--- src/rtl/cpc_uart_pkg.sv ---
// cpc_uart_pkg
// Shared definitions for the CPC I/O-port UART: register offsets within
// the 4-byte I/O window, STATUS bit positions, and the state encoding
// used by both the transmit and receive shift engines.
package cpc_uart_pkg;

  // Register offsets (cpu_addr[1:0])
  localparam logic [1:0] REG_DATA   = 2'd0;
  localparam logic [1:0] REG_STATUS = 2'd1;
  localparam logic [1:0] REG_DIVLO  = 2'd2;
  localparam logic [1:0] REG_DIVHI  = 2'd3;

  // STATUS register bit positions; bits 7:5 read as zero
  localparam int ST_RX_AVAIL  = 0;
  localparam int ST_TX_FULL   = 1;
  localparam int ST_TX_EMPTY  = 2;
  localparam int ST_OVERRUN   = 3;
  localparam int ST_FRAME_ERR = 4;

  // Frame position, shared by the TX and RX engines
  typedef enum logic [1:0] {
    IDLE  = 2'd0,
    START = 2'd1,
    DATA  = 2'd2,
    STOP  = 2'd3
  } uart_state_t;

endpackage

--- src/rtl/cpc_io_uart_if.sv ---
// cpc_io_uart_if
// Z80 I/O bus as seen on the CPC expansion port.
//   cpu_addr  : 16-bit I/O address            (master -> slave)
//   cpu_dout  : write data                    (master -> slave)
//   io_rd     : read strobe, level            (master -> slave)
//   io_wr     : write strobe, level           (master -> slave)
//   dout      : read data, 8'hFF when idle    (slave -> master)
// The motherboard ANDs all responders' dout together, so a responder
// that is not being read must return all ones.
interface cpc_io_uart_if;
  logic [15:0] cpu_addr;
  logic [7:0]  cpu_dout;
  logic        io_rd;
  logic        io_wr;
  logic [7:0]  dout;

  modport master (output cpu_addr, output cpu_dout, output io_rd,
                  output io_wr, input dout);
  modport slave  (input cpu_addr, input cpu_dout, input io_rd,
                  input io_wr, output dout);
endinterface

--- src/rtl/cpc_uart_fifo.sv ---
// cpc_uart_fifo
// Byte FIFO with registered pointers and occupancy count.
//   clk, rst    : clock, asynchronous active-high reset
//   push, push_data : write request and its byte
//   pop         : read request; head is the byte that pop removes
//   full, empty : occupancy flags (count == DEPTH / count == 0)
//   head        : oldest byte (undefined while empty)
// Handshake: push and pop are single-cycle requests. A push is taken only
// when !full and a pop only when !empty; a refused request has no effect.
// A taken push and a taken pop on the same clk leave the count unchanged.
module cpc_uart_fifo #(
  parameter int DEPTH = 16
) (
  input  logic       clk,
  input  logic       rst,
  input  logic       push,
  input  logic [7:0] push_data,
  input  logic       pop,
  output logic       full,
  output logic       empty,
  output logic [7:0] head
);
  localparam int AW = $clog2(DEPTH);
  localparam int CW = AW + 1;

  logic [7:0]    mem_q [DEPTH];
  logic [AW-1:0] wr_ptr_q, wr_ptr_d;
  logic [AW-1:0] rd_ptr_q, rd_ptr_d;
  logic [CW-1:0] count_q, count_d;
  logic          push_ok, pop_ok;

  assign full    = (count_q == CW'(DEPTH));
  assign empty   = (count_q == '0);
  assign push_ok = push & ~full;
  assign pop_ok  = pop & ~empty;
  assign head    = mem_q[rd_ptr_q];

  // Pointers wrap naturally because DEPTH is a power of two
  always_comb begin
    wr_ptr_d = wr_ptr_q;
    rd_ptr_d = rd_ptr_q;
    count_d  = count_q;
    if (push_ok) wr_ptr_d = wr_ptr_q + AW'(1);
    if (pop_ok)  rd_ptr_d = rd_ptr_q + AW'(1);
    case ({push_ok, pop_ok})
      2'b10:   count_d = count_q + CW'(1);
      2'b01:   count_d = count_q - CW'(1);
      default: count_d = count_q;
    endcase
  end

  always_ff @(posedge clk or posedge rst) begin
    if (rst) begin
      wr_ptr_q <= '0;
      rd_ptr_q <= '0;
      count_q  <= '0;
    end else begin
      wr_ptr_q <= wr_ptr_d;
      rd_ptr_q <= rd_ptr_d;
      count_q  <= count_d;
    end
  end

  // Storage needs no reset: the pointers define what is valid
  always_ff @(posedge clk) begin
    if (push_ok) mem_q[wr_ptr_q] <= push_data;
  end

endmodule

--- src/rtl/cpc_io_uart.sv ---
// cpc_io_uart
// 8N1 UART responder on the CPC Z80 I/O bus, decoded at BASE_ADDR..+3.
//   clk, reset   : system clock, asynchronous active-high reset
//   ce           : 4 MHz clock enable; one baud tick per ce
//   bus          : I/O bus slave (cpu_addr, cpu_dout, io_rd, io_wr, dout)
//   txd          : serial out, idle high
//   rxd          : serial in, asynchronous to clk
//   rx_avail     : RX FIFO non-empty
//   dbg_tx_state : current TX engine state
//   dbg_rx_state : current RX engine state
// Registers: 0 DATA (rd RX head / wr push TX), 1 STATUS (ro),
// 2 DIV_LO, 3 DIV_HI. Bit period = DIV+1 ce ticks.
module cpc_io_uart
  import cpc_uart_pkg::*;
#(
  parameter int          FIFO_DEPTH = 16,
  parameter logic [15:0] BASE_ADDR  = 16'hFBD0,
  parameter logic [15:0] DIV_RESET  = 16'd416
) (
  input  logic         clk,
  input  logic         reset,
  input  logic         ce,
  cpc_io_uart_if.slave bus,
  output logic         txd,
  input  logic         rxd,
  output logic         rx_avail,
  output uart_state_t  dbg_tx_state,
  output uart_state_t  dbg_rx_state
);

  // ---------------- bus decode and strobe edges ----------------
  logic       sel;
  logic [1:0] reg_sel;
  logic       io_rd_q, io_wr_q, sel_q;
  logic [1:0] reg_q;
  logic       wr_fire, rd_done, stat_clr;

  assign sel     = (bus.cpu_addr[15:2] == BASE_ADDR[15:2]);
  assign reg_sel = bus.cpu_addr[1:0];
  // Writes act on the rising io_wr; read side effects on the falling io_rd,
  // using the address held on the last clk the strobe was high.
  assign wr_fire  = sel & bus.io_wr & ~io_wr_q;
  assign rd_done  = sel_q & io_rd_q & ~bus.io_rd;
  assign stat_clr = rd_done & (reg_q == REG_STATUS);

  // ---------------- registers and FIFOs ----------------
  logic [15:0] div_q, div_d;
  logic        overrun_q, overrun_d, frame_err_q, frame_err_d;
  logic        tx_push, tx_pop, tx_full, tx_fifo_empty;
  logic [7:0]  tx_head;
  logic        rx_push, rx_pop, rx_full, rx_empty;
  logic [7:0]  rx_head;
  logic        rx_byte_done, frame_err_set, overrun_set;

  assign tx_push     = wr_fire & (reg_sel == REG_DATA);
  assign rx_pop      = rd_done & (reg_q == REG_DATA);
  assign rx_push     = rx_byte_done & ~rx_full;
  assign overrun_set = rx_byte_done & rx_full;

  cpc_uart_fifo #(.DEPTH(FIFO_DEPTH)) u_tx_fifo (
    .clk(clk), .rst(reset), .push(tx_push), .push_data(bus.cpu_dout),
    .pop(tx_pop), .full(tx_full), .empty(tx_fifo_empty), .head(tx_head)
  );

  cpc_uart_fifo #(.DEPTH(FIFO_DEPTH)) u_rx_fifo (
    .clk(clk), .rst(reset), .push(rx_push), .push_data(rx_shift_q),
    .pop(rx_pop), .full(rx_full), .empty(rx_empty), .head(rx_head)
  );

  // A flag set on the same clk as the clearing STATUS read survives
  always_comb begin
    div_d = div_q;
    if (wr_fire && reg_sel == REG_DIVLO) div_d[7:0]  = bus.cpu_dout;
    if (wr_fire && reg_sel == REG_DIVHI) div_d[15:8] = bus.cpu_dout;
    overrun_d   = (overrun_q & ~stat_clr) | overrun_set;
    frame_err_d = (frame_err_q & ~stat_clr) | frame_err_set;
  end

  // ---------------- TX engine ----------------
  uart_state_t tx_state_q, tx_state_d;
  logic [15:0] tx_cnt_q, tx_cnt_d;
  logic [2:0]  tx_bit_q, tx_bit_d;
  logic [7:0]  tx_shift_q, tx_shift_d;
  logic        txd_q, txd_d;

  // tx_cnt counts down the ticks left in the current bit; it is reloaded
  // from div_q only at a bit boundary, so a new divisor never stretches
  // or shortens a bit already in progress.
  always_comb begin
    tx_state_d = tx_state_q;
    tx_cnt_d   = tx_cnt_q;
    tx_bit_d   = tx_bit_q;
    tx_shift_d = tx_shift_q;
    txd_d      = txd_q;
    tx_pop     = 1'b0;
    case (tx_state_q)
      IDLE: begin
        txd_d = 1'b1;
        if (!tx_fifo_empty) begin
          tx_pop     = 1'b1;
          tx_shift_d = tx_head;
          tx_cnt_d   = div_q;
          txd_d      = 1'b0;
          tx_state_d = START;
        end
      end
      START: if (ce) begin
        if (tx_cnt_q == 16'd0) begin
          tx_cnt_d   = div_q;
          tx_bit_d   = 3'd0;
          txd_d      = tx_shift_q[0];
          tx_state_d = DATA;
        end else tx_cnt_d = tx_cnt_q - 16'd1;
      end
      DATA: if (ce) begin
        if (tx_cnt_q == 16'd0) begin
          tx_cnt_d   = div_q;
          tx_shift_d = {1'b0, tx_shift_q[7:1]};
          if (tx_bit_q == 3'd7) begin
            txd_d      = 1'b1;
            tx_state_d = STOP;
          end else begin
            tx_bit_d = tx_bit_q + 3'd1;
            txd_d    = tx_shift_q[1];
          end
        end else tx_cnt_d = tx_cnt_q - 16'd1;
      end
      STOP: if (ce) begin
        if (tx_cnt_q == 16'd0) begin
          // Chain straight into the next start bit when more data waits
          if (!tx_fifo_empty) begin
            tx_pop     = 1'b1;
            tx_shift_d = tx_head;
            tx_cnt_d   = div_q;
            txd_d      = 1'b0;
            tx_state_d = START;
          end else begin
            txd_d      = 1'b1;
            tx_state_d = IDLE;
          end
        end else tx_cnt_d = tx_cnt_q - 16'd1;
      end
      default: tx_state_d = IDLE;
    endcase
  end

  // ---------------- RX engine ----------------
  logic        rxd_s1_q, rxd_s2_q, rx_prev_q;
  uart_state_t rx_state_q, rx_state_d;
  logic [15:0] rx_cnt_q, rx_cnt_d;
  logic [2:0]  rx_bit_q, rx_bit_d;
  logic [7:0]  rx_shift_q, rx_shift_d;
  logic        rx_brk_q, rx_brk_d;

  // rx_brk marks a failed stop bit: stay in STOP until the line is high
  // again so the low tail is not mistaken for a new start bit.
  always_comb begin
    rx_state_d    = rx_state_q;
    rx_cnt_d      = rx_cnt_q;
    rx_bit_d      = rx_bit_q;
    rx_shift_d    = rx_shift_q;
    rx_brk_d      = rx_brk_q;
    rx_byte_done  = 1'b0;
    frame_err_set = 1'b0;
    case (rx_state_q)
      IDLE: if (rx_prev_q && !rxd_s2_q) begin
        // Sample point: the tick on which the count reaches zero, i.e.
        // (DIV>>1)+1 ticks after the edge, close to the middle of the bit
        rx_cnt_d   = {1'b0, div_q[15:1]};
        rx_state_d = START;
      end
      START: if (ce) begin
        if (rx_cnt_q == 16'd0) begin
          if (rxd_s2_q) rx_state_d = IDLE;
          else begin
            rx_cnt_d   = div_q;
            rx_bit_d   = 3'd0;
            rx_state_d = DATA;
          end
        end else rx_cnt_d = rx_cnt_q - 16'd1;
      end
      DATA: if (ce) begin
        if (rx_cnt_q == 16'd0) begin
          rx_shift_d = {rxd_s2_q, rx_shift_q[7:1]};
          rx_cnt_d   = div_q;
          if (rx_bit_q == 3'd7) rx_state_d = STOP;
          else                  rx_bit_d   = rx_bit_q + 3'd1;
        end else rx_cnt_d = rx_cnt_q - 16'd1;
      end
      STOP: begin
        if (rx_brk_q) begin
          if (rxd_s2_q) begin
            rx_brk_d   = 1'b0;
            rx_state_d = IDLE;
          end
        end else if (ce) begin
          if (rx_cnt_q == 16'd0) begin
            if (rxd_s2_q) begin
              rx_byte_done = 1'b1;
              rx_state_d   = IDLE;
            end else begin
              frame_err_set = 1'b1;
              rx_brk_d      = 1'b1;
            end
          end else rx_cnt_d = rx_cnt_q - 16'd1;
        end
      end
      default: rx_state_d = IDLE;
    endcase
  end

  // ---------------- state registers ----------------
  always_ff @(posedge clk or posedge reset) begin
    if (reset) begin
      io_rd_q     <= 1'b0;
      io_wr_q     <= 1'b0;
      sel_q       <= 1'b0;
      reg_q       <= 2'd0;
      div_q       <= DIV_RESET;
      overrun_q   <= 1'b0;
      frame_err_q <= 1'b0;
      tx_state_q  <= IDLE;
      tx_cnt_q    <= 16'd0;
      tx_bit_q    <= 3'd0;
      tx_shift_q  <= 8'd0;
      txd_q       <= 1'b1;
      rxd_s1_q    <= 1'b1;
      rxd_s2_q    <= 1'b1;
      rx_prev_q   <= 1'b1;
      rx_state_q  <= IDLE;
      rx_cnt_q    <= 16'd0;
      rx_bit_q    <= 3'd0;
      rx_shift_q  <= 8'd0;
      rx_brk_q    <= 1'b0;
    end else begin
      io_rd_q     <= bus.io_rd;
      io_wr_q     <= bus.io_wr;
      sel_q       <= sel;
      reg_q       <= reg_sel;
      div_q       <= div_d;
      overrun_q   <= overrun_d;
      frame_err_q <= frame_err_d;
      tx_state_q  <= tx_state_d;
      tx_cnt_q    <= tx_cnt_d;
      tx_bit_q    <= tx_bit_d;
      tx_shift_q  <= tx_shift_d;
      txd_q       <= txd_d;
      rxd_s1_q    <= rxd;
      rxd_s2_q    <= rxd_s1_q;
      rx_prev_q   <= rxd_s2_q;
      rx_state_q  <= rx_state_d;
      rx_cnt_q    <= rx_cnt_d;
      rx_bit_q    <= rx_bit_d;
      rx_shift_q  <= rx_shift_d;
      rx_brk_q    <= rx_brk_d;
    end
  end

  // ---------------- read mux and outputs ----------------
  logic       tx_empty;
  logic [7:0] status, rd_val;

  assign tx_empty = tx_fifo_empty & (tx_state_q == IDLE);

  always_comb begin
    status               = 8'h00;
    status[ST_RX_AVAIL]  = ~rx_empty;
    status[ST_TX_FULL]   = tx_full;
    status[ST_TX_EMPTY]  = tx_empty;
    status[ST_OVERRUN]   = overrun_q;
    status[ST_FRAME_ERR] = frame_err_q;
    case (reg_sel)
      REG_DATA:   rd_val = rx_empty ? 8'hFF : rx_head;
      REG_STATUS: rd_val = status;
      REG_DIVLO:  rd_val = div_q[7:0];
      default:    rd_val = div_q[15:8];
    endcase
  end

  assign bus.dout     = (sel & bus.io_rd) ? rd_val : 8'hFF;
  assign txd          = txd_q;
  assign rx_avail     = ~rx_empty;
  assign dbg_tx_state = tx_state_q;
  assign dbg_rx_state = rx_state_q;

endmodule

--- src/flat_wrapper.sv ---
// flat-port wrapper written by rule: the top's interface ports become plain ports
module cpc_io_uart_flat import cpc_uart_pkg::*;
#(
  parameter int          FIFO_DEPTH = 16,
  parameter logic [15:0] BASE_ADDR  = 16'hFBD0,
  parameter logic [15:0] DIV_RESET  = 16'd416
)
  (clk, reset, ce, txd, rxd, rx_avail, dbg_tx_state, dbg_rx_state, bus_cpu_addr, bus_cpu_dout, bus_io_rd, bus_io_wr, bus_dout);
  cpc_io_uart_if bus_i ();
  input  logic clk;
  input  logic reset;
  input  logic ce;
  output logic txd;
  input  logic rxd;
  output logic rx_avail;
  output uart_state_t dbg_tx_state;
  output uart_state_t dbg_rx_state;
  input wire logic [$bits(bus_i.cpu_addr)-1:0] bus_cpu_addr;
  input wire logic [$bits(bus_i.cpu_dout)-1:0] bus_cpu_dout;
  input wire logic [$bits(bus_i.io_rd)-1:0] bus_io_rd;
  input wire logic [$bits(bus_i.io_wr)-1:0] bus_io_wr;
  output wire logic [$bits(bus_i.dout)-1:0] bus_dout;
  assign bus_i.cpu_addr = bus_cpu_addr;
  assign bus_i.cpu_dout = bus_cpu_dout;
  assign bus_i.io_rd = bus_io_rd;
  assign bus_i.io_wr = bus_io_wr;
  assign bus_dout = bus_i.dout;
  cpc_io_uart #(.FIFO_DEPTH(FIFO_DEPTH), .BASE_ADDR(BASE_ADDR), .DIV_RESET(DIV_RESET)) u_core (.clk(clk), .reset(reset), .ce(ce), .bus(bus_i), .txd(txd), .rxd(rxd), .rx_avail(rx_avail), .dbg_tx_state(dbg_tx_state), .dbg_rx_state(dbg_rx_state));
endmodule
--- config.mk ---
export PLATFORM = asap7
export DESIGN_NAME = cpc_io_uart_flat
export DESIGN_NICKNAME = d
export VERILOG_FILES = /design/src/rtl/cpc_uart_pkg.sv /design/src/rtl/cpc_io_uart_if.sv /design/src/rtl/cpc_uart_fifo.sv /design/src/rtl/cpc_io_uart.sv /design/src/flat_wrapper.sv
export SDC_FILE = /design/constraint.sdc
export NUM_CORES = 1
export LEC_CHECK = 0
export ABC_AREA = 1
export BUFFER_PORTS_ARGS = -buffer_cell BUFx2_ASAP7_75t_R
export CAP_MARGIN = 20
export CORE_MARGIN = 1.2
export CORE_UTILIZATION = 40
export CORNER = BC
export DETAILED_ROUTE_END_ITERATION = 8
export GPL_TIMING_DRIVEN = 0
export PLACE_DENSITY_LB_ADDON = 0.25
export SETUP_SLACK_MARGIN = 5.0
export SYNTH_ARGS = -nofsm -noshare
export SYNTH_HDL_FRONTEND = slang
export SYNTH_HIERARCHICAL = 1
export SYNTH_MINIMUM_KEEP_SIZE = 0
export SYNTH_SLANG_ARGS = --single-unit
--- constraint.sdc ---
# times in ps, capacitances in fF
create_clock -name clk -period 470 [get_ports clk]
set_clock_uncertainty 10 [all_clocks]
set_input_delay 23.5 -clock clk [delete_from_list [all_inputs] [get_ports clk]]
set_output_delay 23.5 -clock clk [all_outputs]
set_load 2 [all_outputs]
; After elaboration in Yosys (flattened, before gate mapping)
; Memory sizes are Yosys's and may differ from the RTL's.
; Index checks and enable logic that the tools add are counted.
[op_classes]
addsub = 12
eq_ne = 43
mux = 90
bitwise = 26
n_reduce_logical = 27
[ops]
columns = op, count
row1 = $mux W16, 14
row2 = $pmux W16 S4, 1
row3 = $mux W8, 7
row4 = $pmux W16 S3, 1
row5 = $pmux W8 S3, 2
row6 = $mux W2, 19
row7 = $mux W3, 11
row8 = $logic_not A16 Y1, 2
row9 = $sub A16 B1 Y16 const B, 2
row10 = $mux W1, 27
row11 = $ne A2 B2 Y1 const B, 12
row12 = $pmux W5 S2, 2
row13 = $ne A2 B1 Y1 const B, 9
row14 = $and A1 B1 Y1, 17
row15 = $add A4 B1 Y4 const B, 4
row16 = $eq A2 B2 Y1 const B, 8
row17 = $pmux W2 S4, 2
row18 = $reduce_and A8 Y1, 2
row19 = $eq A14 B14 Y1 const B, 1
row20 = $reduce_and A7 Y1, 2
row21 = $eq A2 B1 Y1 const B, 6
row22 = $pmux W3 S2, 2
row23 = $reduce_and A6 Y1, 2
row24 = $add A5 B1 Y5 const B, 2
row25 = other kinds (21), 41
[word_totals]
regBits = 112
ram_bits = 256
inputBits = 30
memories = 2
[memory_table]
columns = name, words, word_bits, rd, rd_ports_with_merged_regs, wr, line
row1 = u_core.u_rx_fifo.mem_q, 16, 8, 1, 0, 1, cpc_uart_fifo.sv:26  ; logic [7:0] mem_q [DEPTH];
row2 = u_core.u_tx_fifo.mem_q, 16, 8, 1, 0, 1, cpc_uart_fifo.sv:26

; Longest topological paths before layout
; Gate-level depths: netlist (run 1).
[logic_depth]
word_depth = 9
mapped_depth = 19
mapped_depth_nobuf = 18

; By module
; The synthesis (run 1) kept the hierarchy.
[modules_own_cells]
columns = module, n_inst, cells_each, area_per_inst_um2, seq_area_each_um2
row1 = cpc_uart_fifo at u_core.u_rx_fifo, 1, 739, 102.424, 42.253
row2 = cpc_uart_fifo at u_core.u_tx_fifo, 1, 740, 102.264, 42.253
row3 = cpc_io_uart, 1, 752, 95.018, 32.601

; Least setup slack after synthesis (run 1)
; No wires, ideal clock.
[synth_timing]
kind = flip-flop to flip-flop
start = reg u_core.u_tx_fifo.count_q[2]
end = reg u_core.u_tx_fifo.count_q[3]
setup_time_ps = 14.7
arrival_time_ps = 413.7
t_required_ps = 445.3
path_slack_ps = 31.6
stages_incl_launch_ff = 19
n_path_buf = 2
period_less_slack_ps = 438.4
path_cell_list = DFFASRHQNx1 AND2x2 NAND2x1 NOR2x1 BUFx2 INVx1 BUFx2 AND3x1 INVx1 AOI21x1 NAND2x1 INVx1 FAx1 INVx1 FAx1 INVx1 OAI21x1 NAND2x1 XOR2x2
[synth_via]
elab_chain_len = 8
elab_cells_between_ends = 16
classes_between = add/sub (2) / eq/ne (3) / mux (5) / bitwise (4) / reduce/logical (2)
[synth_rtl]
columns = element, line
row1 = "start, declared", cpc_uart_fifo.sv:29  ; logic [CW-1:0] count_q, count_d;
row2 = "start signal, assigned", cpc_uart_fifo.sv:60  ; count_q <= count_d;
row3 = $logic_not A5 Y1 *, cpc_uart_fifo.sv:33  ; assign empty = (count_q == '0);
row4 = via u_core.tx_fifo_empty, cpc_io_uart.sv:49  ; logic tx_push, tx_pop, tx_full, tx_fifo_empty;
row5 = $mux W1 *, "cpc_io_uart.sv:99, cpc_io_uart.sv:131"
row6 = $mux W1, cpc_io_uart.sv:129  ; if (tx_cnt_q == 16'd0) begin
row7 = $mux W1, cpc_io_uart.sv:128  ; STOP: if (ce) begin
row8 = $pmux W1 S2 *, cpc_io_uart.sv:96  ; case (tx_state_q)
row9 = via u_core.tx_pop, cpc_io_uart.sv:49
row10 = $and A1 B1 Y1 *, cpc_uart_fifo.sv:35  ; assign pop_ok = pop & ~empty;
row11 = $eq A2 B1 Y1 or $eq A2 B2 Y1 (tied branches), cpc_uart_fifo.sv:45  ; case ({push_ok, pop_ok})
row12 = $pmux W5 S2 or $reduce_bool A2 Y1 (tied branches), -
; Mark *: on every way through the listed nets, which the timed path passes. The rest lies on a longest branch.
; A chain may end at the register's enable or synchronous reset.

; Worst setup path in the final report (run 1)
[layout_timing]
start = reg u_core.tx_cnt_q[6]
end = reg u_core.u_tx_fifo.count_q[3]
[layout_via]
elab_chain_len = 7
elab_cells_between_ends = 9
classes_between = eq/ne (2) / mux (4) / bitwise (1) / reduce/logical (2)
[layout_rtl]
columns = element, line
row1 = "start, declared", cpc_io_uart.sv:81  ; logic [15:0] tx_cnt_q, tx_cnt_d;
row2 = "start signal, assigned", cpc_io_uart.sv:244  ; tx_cnt_q <= tx_cnt_d;
row3 = $logic_not A16 Y1 *, cpc_io_uart.sv:129
row4 = $mux W1 *, cpc_io_uart.sv:129
row5 = $mux W1 *, cpc_io_uart.sv:128
row6 = $pmux W1 S2 *, cpc_io_uart.sv:96
row7 = via u_core.tx_pop, cpc_io_uart.sv:49
row8 = $and A1 B1 Y1 *, cpc_uart_fifo.sv:35
row9 = $eq A2 B1 Y1 or $eq A2 B2 Y1 (tied branches), cpc_uart_fifo.sv:45
row10 = $pmux W5 S2 or $reduce_bool A2 Y1 (tied branches), -
; Marks and branches as above.

==> flow_summary.ini, run 1 <==
[critical_path]
cp_max_fo = 10
crit_type = flop to flop
r2r_slack_ps = 26
rr_worst_depth = 18
reg2reg_to = u_core/u_tx_fifo/count_q[3]
cp_top_family = simple AND/OR/NAND/NOR gates
end_kind = flop
crit_top_cell = INVx1
crit_buf_inv = 4
path_cells = NAND2x1, NOR2x1, NAND2x2, NOR2x1, NAND2x2, NAND2x2, AND3x1, INVx1, AOI21x1, NAND2x1, INVx1, FAx1, INVx1, FAx1, INVx1, OAI21x1, NAND2x1, XOR2x2
regToRegStartpoint = u_core/tx_cnt_q[6]
startpoint_type = flop
critPathSlowestCell = DFFASRHQNx1
critPathMaxStageDelay_ps = 60
arrival_ps = 487
cp.required_ps = 513

[grt]
grt_pass1_wl_mm = 10.45
grt_max_degree = 39
grtUsageTotal_pct = 9.156
grt_pass1_vias = 18400
overflow = 0

[routing]
dr_wl_m3_mm = 3.384
drt-initial-drc-count = 328
drt_wl_total_mm = 6.899
wl_m2_mm = 2.947
viasPerCell = 7.442
firstDrtPassIters = 4
vias = 20460
drt-wirelength-per-cell_um = 2.510
drc_errors = 0
wl_m4_um = 472
postRouteAntennaNets = 0

[place]
postPlaceCellArea_um2 = 315.5
port_buffers = 42
dp_cells = 2635
dp_hpwl_mm = 5.047
place_congestion = 0.5996
dp_slack_ps = -13.21

[min_path]
hold_path.startpoint = bus_cpu_addr[5]
hold_path_depth = 6
hold-path-endpoint = u_core/sel_q
hold_path_class = input pin to flop

[pwr]
p_leak_nw = 227.4
p_per_area_nw_per_um2 = 7973
vdd_drop_max_uv = 7726
total_power_mw = 2.632

[finish]
final_util_pct = 44.75
num_antenna_cells = 0
mostFrequentLayoutCells = NAND2x1 (459), OA21x2 (301), AO21x1 (267)
fin_area_um2 = 330.1
syn_to_final_growth_pct = 10.15
layout_commonest_cell = NAND2x1
nets = 2518
fin_cells = 2749
nFillCells = 3646
layout-drive-gt1-share_pct = 30.78

[clocking]
clock_path_buffers = 3
root_buffer = BUFx8
cts_tree = built
clkLatencyLatePin_ps = 72
h-tree-depth = 1
cts_made_buffers = 21
clkTransAtPathRegs_ps = 15
cts.sinks = 368

[logic_synthesis]
ys_types = 44
syn_avg_cell_area_um2 = 0.1343
netlist_area_um2 = 299.7
postSynth.asyncResetShare_pct = 30.43
ys_warn_count = 35
syn_inst = 2231
yosys-top-cells-area = DFFHQNx1 (25%), DFFASRHQNx1 (14%), NAND2x1 (13%)
yosys_most_used_dff = DFFHQNx1
synth-seq-cells = 368
yosysTopAreaCellShare_pct = 24.91
synth_seq_area_share_pct = 39.07
synth_area_leader_cell = DFFHQNx1

[die]
rows = 100
die_w_um = 29.77
fp.dieArea_um2 = 886.4
die_height_um = 29.77
start_util_pct = 40.62
io_pins = 44
core_area_um2 = 737.7

[timing]
timing.fmax_ghz = 2.253
rsz0062_at_grt = false
finalSetupViolCount = 0
slew_violations = 0
period_share_pct = 94.46
finalCriticalPeriod_ps = 443.9
fin_ws_ps = 26.05
tightest_slew_ps = 111.6
holdWs_ps = 4.875
slew_headroom_pct = 65.11
hold_viol_final = 0
fin_tns_setup_ps = 0

[status]
status = finished, final reports clean

[job]
cap_violations = 0
[worst max path at each step]
stage | start | to | depth (start not counted)
6_report | u_core/tx_cnt_q[6] | u_core/u_tx_fifo/count_q[3] | 18
5_1_grt | u_core/tx_cnt_q[6] | u_core/u_tx_fifo/count_q[3] | 18
4_1_cts | u_core/u_tx_fifo/count_q[1] | u_core/u_tx_fifo/count_q[3] | 19
3_5_place_dp | u_core/u_tx_fifo/count_q[2] | u_core/u_tx_fifo/count_q[3] | 18
3_3_place_gp | u_core/u_tx_fifo/count_q[2] | u_core/u_tx_fifo/count_q[3] | 18
2_1_floorplan | u_core/u_tx_fifo/count_q[2] | u_core/u_tx_fifo/count_q[3] | 18
[routing by layer]
layer,vias up,global-route usage (%),part of all wire [%]
M4,74,1.104,6.8
M3,981,18.83,49
M6,0,0,0.043
M5,2,1.071,1.3
M2,11660,23.38,43
M7,-,0,0
M1,7738,-,-
[cell usage after synthesis, types with 2 or more instances]
master	count
BUFx6f	30
AND3x1	27
AOI211x1	2
DFFHQNx1	256
NOR2x2	7
AND4x1	3
INVx1	142
AO21x1	267
OR3x1	2
XNOR2x2	6
NAND3x1	24
AOI21x1	121
NOR3x1	4
OA211x2	7
BUFx3	16
TIEHIx1	3
FAx1	4
OAI21x1	71
AO21x2	3
OA21x2	301
NAND2x2	15
OR5x1	2
AND2x2	70
XOR2x2	32
OAI22x1	27
DFFASRHQNx1	112
BUFx2	79
INVx2	5
NAND3x2	29
NOR2x1	88
AO32x1	2
AND5x1	2
BUFx4	2
AOI22x1	2
NAND2x1	459
[timing repair]
item,in CTS,in global routing
setup endpoints to repair,2,1
setup buffers,1,2
endpoints found under the hold margin,169,0
cloned,0,0
hold buffers,75,0
resized for setup,2,0
[sequential cells by signal (all words and copies together) (netlist names), 5 cells and up]
signal                    count
u_core/div_q                 16
u_core/rx_cnt_q              16
u_core/rx_shift_q             8
u_core/tx_cnt_q              16
u_core/tx_shift_q             8
u_core/u_rx_fifo/count_q      5
u_core/u_rx_fifo/mem_q      128
u_core/u_tx_fifo/count_q      5
u_core/u_tx_fifo/mem_q      128
[tightest hold or removal path, cell delays in order]
cell	delay, ps
BUFx2	10
OR5x1	13
BUFx2	12
NOR2x1	11
BUFx2	16
BUFx2	13
[power breakdown]
group | internal, mW | switching, mW
Clock | 0.477 | 0.441
Sequential | 1.14 | 0.0570
Combinational | 0.217 | 0.300
Total | 1.83 | 0.797
[logic make-up (layout without fill, tap and decap cells)]
family / count (synthesis) / count (layout) / share of synthesized area [%]
buffers and inverters: 278 / 436 / 6.305
AO/OA/AOI/OAI: 804 / 804 / 27.54
XOR/XNOR: 38 / 38 / 2.033
AND/OR/NAND/NOR: 736 / 736 / 24.73
adder cells (fa/ha/maj): 4 / 4 / 0.2724
other: 3 / 112 / 0.04378
flip-flops: 368 / 368 / 39.07
[area by class of cell]
class	instances	area, µm²	area share (%)
plain buffers	129	12.25	3.710
well taps	251	7.319	2.217
inverters	148	6.619	2.005
multi-input cells	1582	163.6	49.55
flip-flops and latches	368	117.1	35.47
clock inverters	9	1.239	0.3754
repair buffers	122	9.375	2.840
tie cells	112	4.899	1.484
clock buffers	28	7.742	2.345
Note: power is estimated with default switching activity, not from simulation.
==> run 2, diff against run 1 <==
Settings changed: ABC_AREA 1 to unset.
==> flow_summary.ini, run 2 <==
[status]
status = finished, final reports clean

[critical_path]
startpoint_type = flop
arrival_ps = 495
crit_type = flop to flop
end_kind = flop
cp_max_fo = 10
cp.required_ps = 517

[logic_synthesis]
yosys-top-cells-area = DFFHQNx1 (26%), DFFASRHQNx1 (15%), AO21x1 (8.9%)
yosys_most_used_dff = DFFHQNx1
netlist_area_um2 = 283.6
yosysTopAreaCellShare_pct = 26.32
syn_avg_cell_area_um2 = 0.1257
postSynth.asyncResetShare_pct = 30.43
ys_types = 48
synth.most_common_cell = INVx1
synth_seq_area_share_pct = 41.29
syn_inst = 2256
ys_warn_count = 35
synth-seq-cells = 368
synth_area_leader_cell = DFFHQNx1
synth_commonest_cells = INVx1 (348), AO21x1 (290), AND3x1 (283)

[clocking]
clkLatencyLatePin_ps = 73
root_buffer = BUFx8
clock_path_buffers = 3
h-tree-depth = 1
clkTransAtPathRegs_ps = 20
cts_tree = built
cts.sinks = 368
cts_made_buffers = 21

[timing]
finalSetupViolCount = 0
fin_tns_setup_ps = 0
timing.fmax_ghz = 2.232
rsz0062_at_grt = false
slew_violations = 0
finalCriticalPeriod_ps = 448.1
slew_headroom_pct = 62.63
tightest_slew_ps = 119.6
fin_ws_ps = 21.95
period_share_pct = 95.33
hold_viol_final = 0

[place]
dp_hpwl_mm = 5.300
port_buffers = 42
place_congestion = 0.6167
postPlaceCellArea_um2 = 299.3
dp_slack_ps = -9.264
dp_cells = 2655

[grt]
grt_max_degree = 34
grt_pass1_vias = 18960
grt_pass1_wl_mm = 10.93
overflow = 0
grtUsageTotal_pct = 10.27

[finish]
num_antenna_cells = 0
nets = 2538
syn_to_final_growth_pct = 10.63
nFillCells = 3499
mostFrequentLayoutCells = INVx1 (345), AO21x1 (290), AND3x1 (283)
layout-drive-gt1-share_pct = 28.04
reg.largest.list = u_core/u_rx_fifo/mem_q x128, u_core/u_tx_fifo/mem_q x128
layout_commonest_cell = INVx1
seqCellArea_um2 = 117.1
fin_cells = 2764
multi_input_area_um2 = 138.4
fin_area_um2 = 313.7

[die]
die_w_um = 29.03
fp.dieArea_um2 = 842.5
start_util_pct = 40.34
rows = 98
die_height_um = 29.03
core_area_um2 = 703.0
io_pins = 44

[routing]
drc_errors = 0
postRouteAntennaNets = 0
viasPerCell = 7.919
drt_wl_total_mm = 7.450
firstDrtPassIters = 4
drt-wirelength-per-cell_um = 2.695
drt-initial-drc-count = 689
vias = 21890

[pwr]
p_per_area_nw_per_um2 = 9559
p_leak_nw = 211.5
total_power_mw = 2.999
vdd_drop_max_uv = 4641

[min_path]
hold_path_class = input pin to async pin

[job]
cap_violations = 0
[run 2: timing repair]
action	4_1_cts	5_1_grt
gates cloned	0	0
pin swaps	1	1
setup endpoints to repair	1	2
gates resized for setup	2	2
hold buffers	70	0
setup buffers	1	1
endpoints found under the hold margin	127	0
[run 2: worst paths after layout]
check,from,end,slack (ps),depth (start not counted)
worst max-delay path,u_core/rx_cnt_q[1],u_core/u_rx_fifo/count_q[3],22,16
worst min-delay path,reset,u_core/u_rx_fifo/wr_ptr_q[2],4,6
worst max register to register,u_core/rx_cnt_q[1],u_core/u_rx_fifo/count_q[3],22,16
worst min register to register,u_core/rxd_s1_q,u_core/rxd_s2_q,21,1
max in group asynchronous,reset,u_core/div_q[5],364,6
min in group clk,ce,u_core/rx_bit_q[1],8,5
[run 2: layer usage]
layer	global-route usage (%)	wire length, µm	part of all wire [%]	vias up
M1	-	-	-	8085
M2	25.19	2884	39	12270
M3	21.39	3673	49	1415
M4	2.049	757	10	113
M5	1.248	133	1.8	2
M6	0	1	0.013	0
M7	0	0	0	-
[run 2: kinds of logic (layout without fill, tap and decap cells)]
| group | count (synthesis) | in the layout | share of synthesized area, % |
|---|---|---|---|
| DFF | 368 | 368 | 41.29 |
| xor gates and xnor gates | 33 | 33 | 1.866 |
| AOI/OAI and AO/OA | 665 | 665 | 25.46 |
| adders and majority gates | 4 | 4 | 0.2879 |
| and+or+nand+nor | 665 | 665 | 21.11 |
| other | 3 | 112 | 0.04627 |
| buffers and inverters | 518 | 671 | 9.933 |
[run 2: power by group]
| group | internal, mW | leakage [nW] | switching, mW | total [mW] |
|---|---|---|---|---|
| clock | 0.499 | 8.57 | 0.438 | 0.937 |
| combinational | 0.404 | 147 | 0.418 | 0.822 |
| sequential | 1.18 | 55.7 | 0.0621 | 1.24 |
[run 2: final cells by class]
| class | count | share of cell area [%] |
|---|---|---|
| inverter | 352 | 4.940 |
| timing repair buffer | 116 | 2.863 |
| sequential | 368 | 37.33 |
| tap | 246 | 2.286 |
| buffer | 166 | 4.052 |
| clock buffer | 29 | 2.593 |
| multi-input combinational | 1367 | 44.11 |
| clock inverter | 8 | 0.2742 |
| tie | 112 | 1.561 |
[run 2: critical path, stage by stage, from the launching register on]
cell         delay, ps
DFFASRHQNx1         50
AND3x1              29
AND4x1              23
BUFx3               20
AND4x2              35
BUFx3               23
AND5x2              39
INVx2               16
OA21x2              20
AND2x2              19
FAx1                20
INVx1               17
FAx1                35
NAND2x1             12
OA221x2             25
AO31x2              15
XNOR2x2             19
[run 2: per-stage QoR]
step,utilization (%),hold WS (ps)
final,44.63,3.855
after global placement,42.48,14.58
after floorplan,-,3.528
after detailed placement,42.57,14.65
after global routing,44.63,1.968
after CTS,44.61,0.06590
==> run 3, diff against run 2 <==
Settings changed: CELL_PAD_IN_SITES_DETAIL_PLACEMENT set to 1, CELL_PAD_IN_SITES_GLOBAL_PLACEMENT set to 1, MAX_ROUTING_LAYER set to M5, SETUP_SLACK_MARGIN 5.0 to unset.
==> flow_summary.ini, run 3 (synthesis gave the netlist of run 2 again) <==
[status]
status = finished, final reports clean

[place]
place_congestion = 0.6988
port_buffers = 42
dp_slack_ps = -12.82
dp_hpwl_mm = 5.731
postPlaceCellArea_um2 = 299.3

[critical_path]
critPathSlowestCell = DFFASRHQNx1
regToRegStartpoint = u_core/rx_cnt_q[1]
r2r_slack_ps = 11
end_kind = flop
cp.required_ps = 516
path_cells = AND3x1, AND4x1, BUFx3, AND4x2, BUFx3, AND5x2, INVx2, OA21x2, AND2x2, FAx1, INVx1, FAx1, NAND2x1, OA221x2, AO31x2, XNOR2x2
startpoint_type = flop
critPathMaxStageDelay_ps = 53
rr_worst_depth = 16
critPathLaunch = u_core/rx_cnt_q[1]
crit_type = flop to flop
reg2reg_to = u_core/u_rx_fifo/count_q[3]
arrival_ps = 505
crit_buf_inv = 4
cp_max_fo = 10
cp_top_family = simple AND/OR/NAND/NOR gates

[clocking]
clock_path_buffers = 3
clkTransAtPathRegs_ps = 15
h-tree-depth = 1
root_buffer = BUFx8
cts_tree = built
clkLatencyLatePin_ps = 74
cts_made_buffers = 22
cts.sinks = 368

[finish]
mostFrequentLayoutCells = INVx1 (345), AO21x1 (290), AND3x1 (283)
syn_to_final_growth_pct = 10.50
fin_area_um2 = 313.4
seqCellArea_um2 = 117.1
reg.largest.list = u_core/u_rx_fifo/mem_q x128, u_core/u_tx_fifo/mem_q x128
layout-drive-gt1-share_pct = 28.07
multi_input_area_um2 = 138.4
nFillCells = 4550
nets = 2538
num_antenna_cells = 0
layout_commonest_cell = INVx1

[timing]
period_share_pct = 97.60
slew_violations = 0
hold_viol_final = 0
slew_headroom_pct = 59.97
rsz0062_at_grt = false
finalSetupViolCount = 0
tightest_slew_ps = 128.1
fin_ws_ps = 11.30
finalCriticalPeriod_ps = 458.7
timing.fmax_ghz = 2.180

[routing]
wl_m2_mm = 3.185
drt-wirelength-per-cell_um = 2.898
postRouteAntennaNets = 0
dr_wl_m3_mm = 4.060
drt_wl_total_mm = 8.013
viasPerCell = 7.909
wl_m4_um = 648
drc_errors = 0
vias = 21870
drt-initial-drc-count = 652
firstDrtPassIters = 4

[die]
die_w_um = 29.03
core_area_um2 = 703.0
start_util_pct = 40.34
die_height_um = 29.03
fp.dieArea_um2 = 842.5
io_pins = 44
rows = 98

[grt]
overflow = 0
grt_max_degree = 39
grt_pass1_wl_mm = 11.76
grtUsageTotal_pct = 14.47
grt_pass1_vias = 19870

[job]
cap_violations = 0

[pwr]
p_per_area_nw_per_um2 = 9486
vdd_drop_max_uv = 5277
p_leak_nw = 210.9

[min_path]
hold_path_depth = 6
hold_path.startpoint = bus_io_wr
hold-path-endpoint = u_core/io_wr_q
hold_path_class = input pin to flop
## run 3: layout make-up
cell class              count  share of cell area (%)
inverters                 352                   4.946
well taps                 246                   2.289
multi-input cells        1367                   44.16
clock buffers              29                   2.373
repair buffers            115                   2.838
plain buffers             166                   4.057
clock inverters            10                  0.4094
flip-flops and latches    368                   37.37
tie cells                 112                   1.563
## run 3: routing by layer
layer | global-route usage [%] | part of all wire, %
M7 | - | 0
M6 | - | 0
M5 | 1.139 | 1.5
M4 | 1.866 | 8.1
M3 | 23.80 | 51
M2 | 26.92 | 40
## run 3: stage by stage
step                utilization (%)  TNS, ps  hold WS, ps  power [mW]  cells
floorplan                         -        0        3.528       1.934   2365
detailed placement            42.57   -12.82        14.65       2.075   2655
CTS                           44.55        0       0.1539       2.970   2765
finish                        44.58        0        4.282       2.973   2765
global placement              42.48   -6.644        14.64       2.070   2653
global route                  44.58        0      0.09868       3.034   2765
## run 3: power breakdown
| group | total [mW] | internal [mW] | switching (mW) |
|---|---|---|---|
| logic | 0.823 | 0.402 | 0.421 |
| clock network | 0.907 | 0.454 | 0.453 |
| registers | 1.24 | 1.18 | 0.0634 |
## run 3: worst max path at each step
stage | endpoint | slack, ps | depth (start not counted)
final | u_core/u_rx_fifo/count_q[3] | 11 | 16
after detailed placement | u_core/u_rx_fifo/count_q[3] | -13 | 16
after floorplan | u_core/u_rx_fifo/count_q[3] | 27 | 16
after CTS | u_core/u_rx_fifo/count_q[3] | 0.7 | 16
after global placement | u_core/u_rx_fifo/count_q[3] | -7 | 16
after global routing | u_core/u_rx_fifo/count_q[3] | 0.4 | 16
## run 3: worst reg2reg max path, stage by stage (launching register included)
cell         delay (ps)
DFFASRHQNx1          53
AND3x1               30
AND4x1               24
BUFx3                20
AND4x2               38
BUFx3                25
AND5x2               40
INVx2                18
OA21x2               21
AND2x2               19
FAx1                 21
INVx1                17
FAx1                 35
NAND2x1              12
OA221x2              25
AO31x2               15
XNOR2x2              20
## run 3: timing repair
action,4_1_cts,5_1_grt
hold buffers,70,0
resized for setup,1,3
endpoints found under the setup margin,2,3
endpoints found under the hold margin,226,0
setup buffers,1,0
pin swaps,1,1
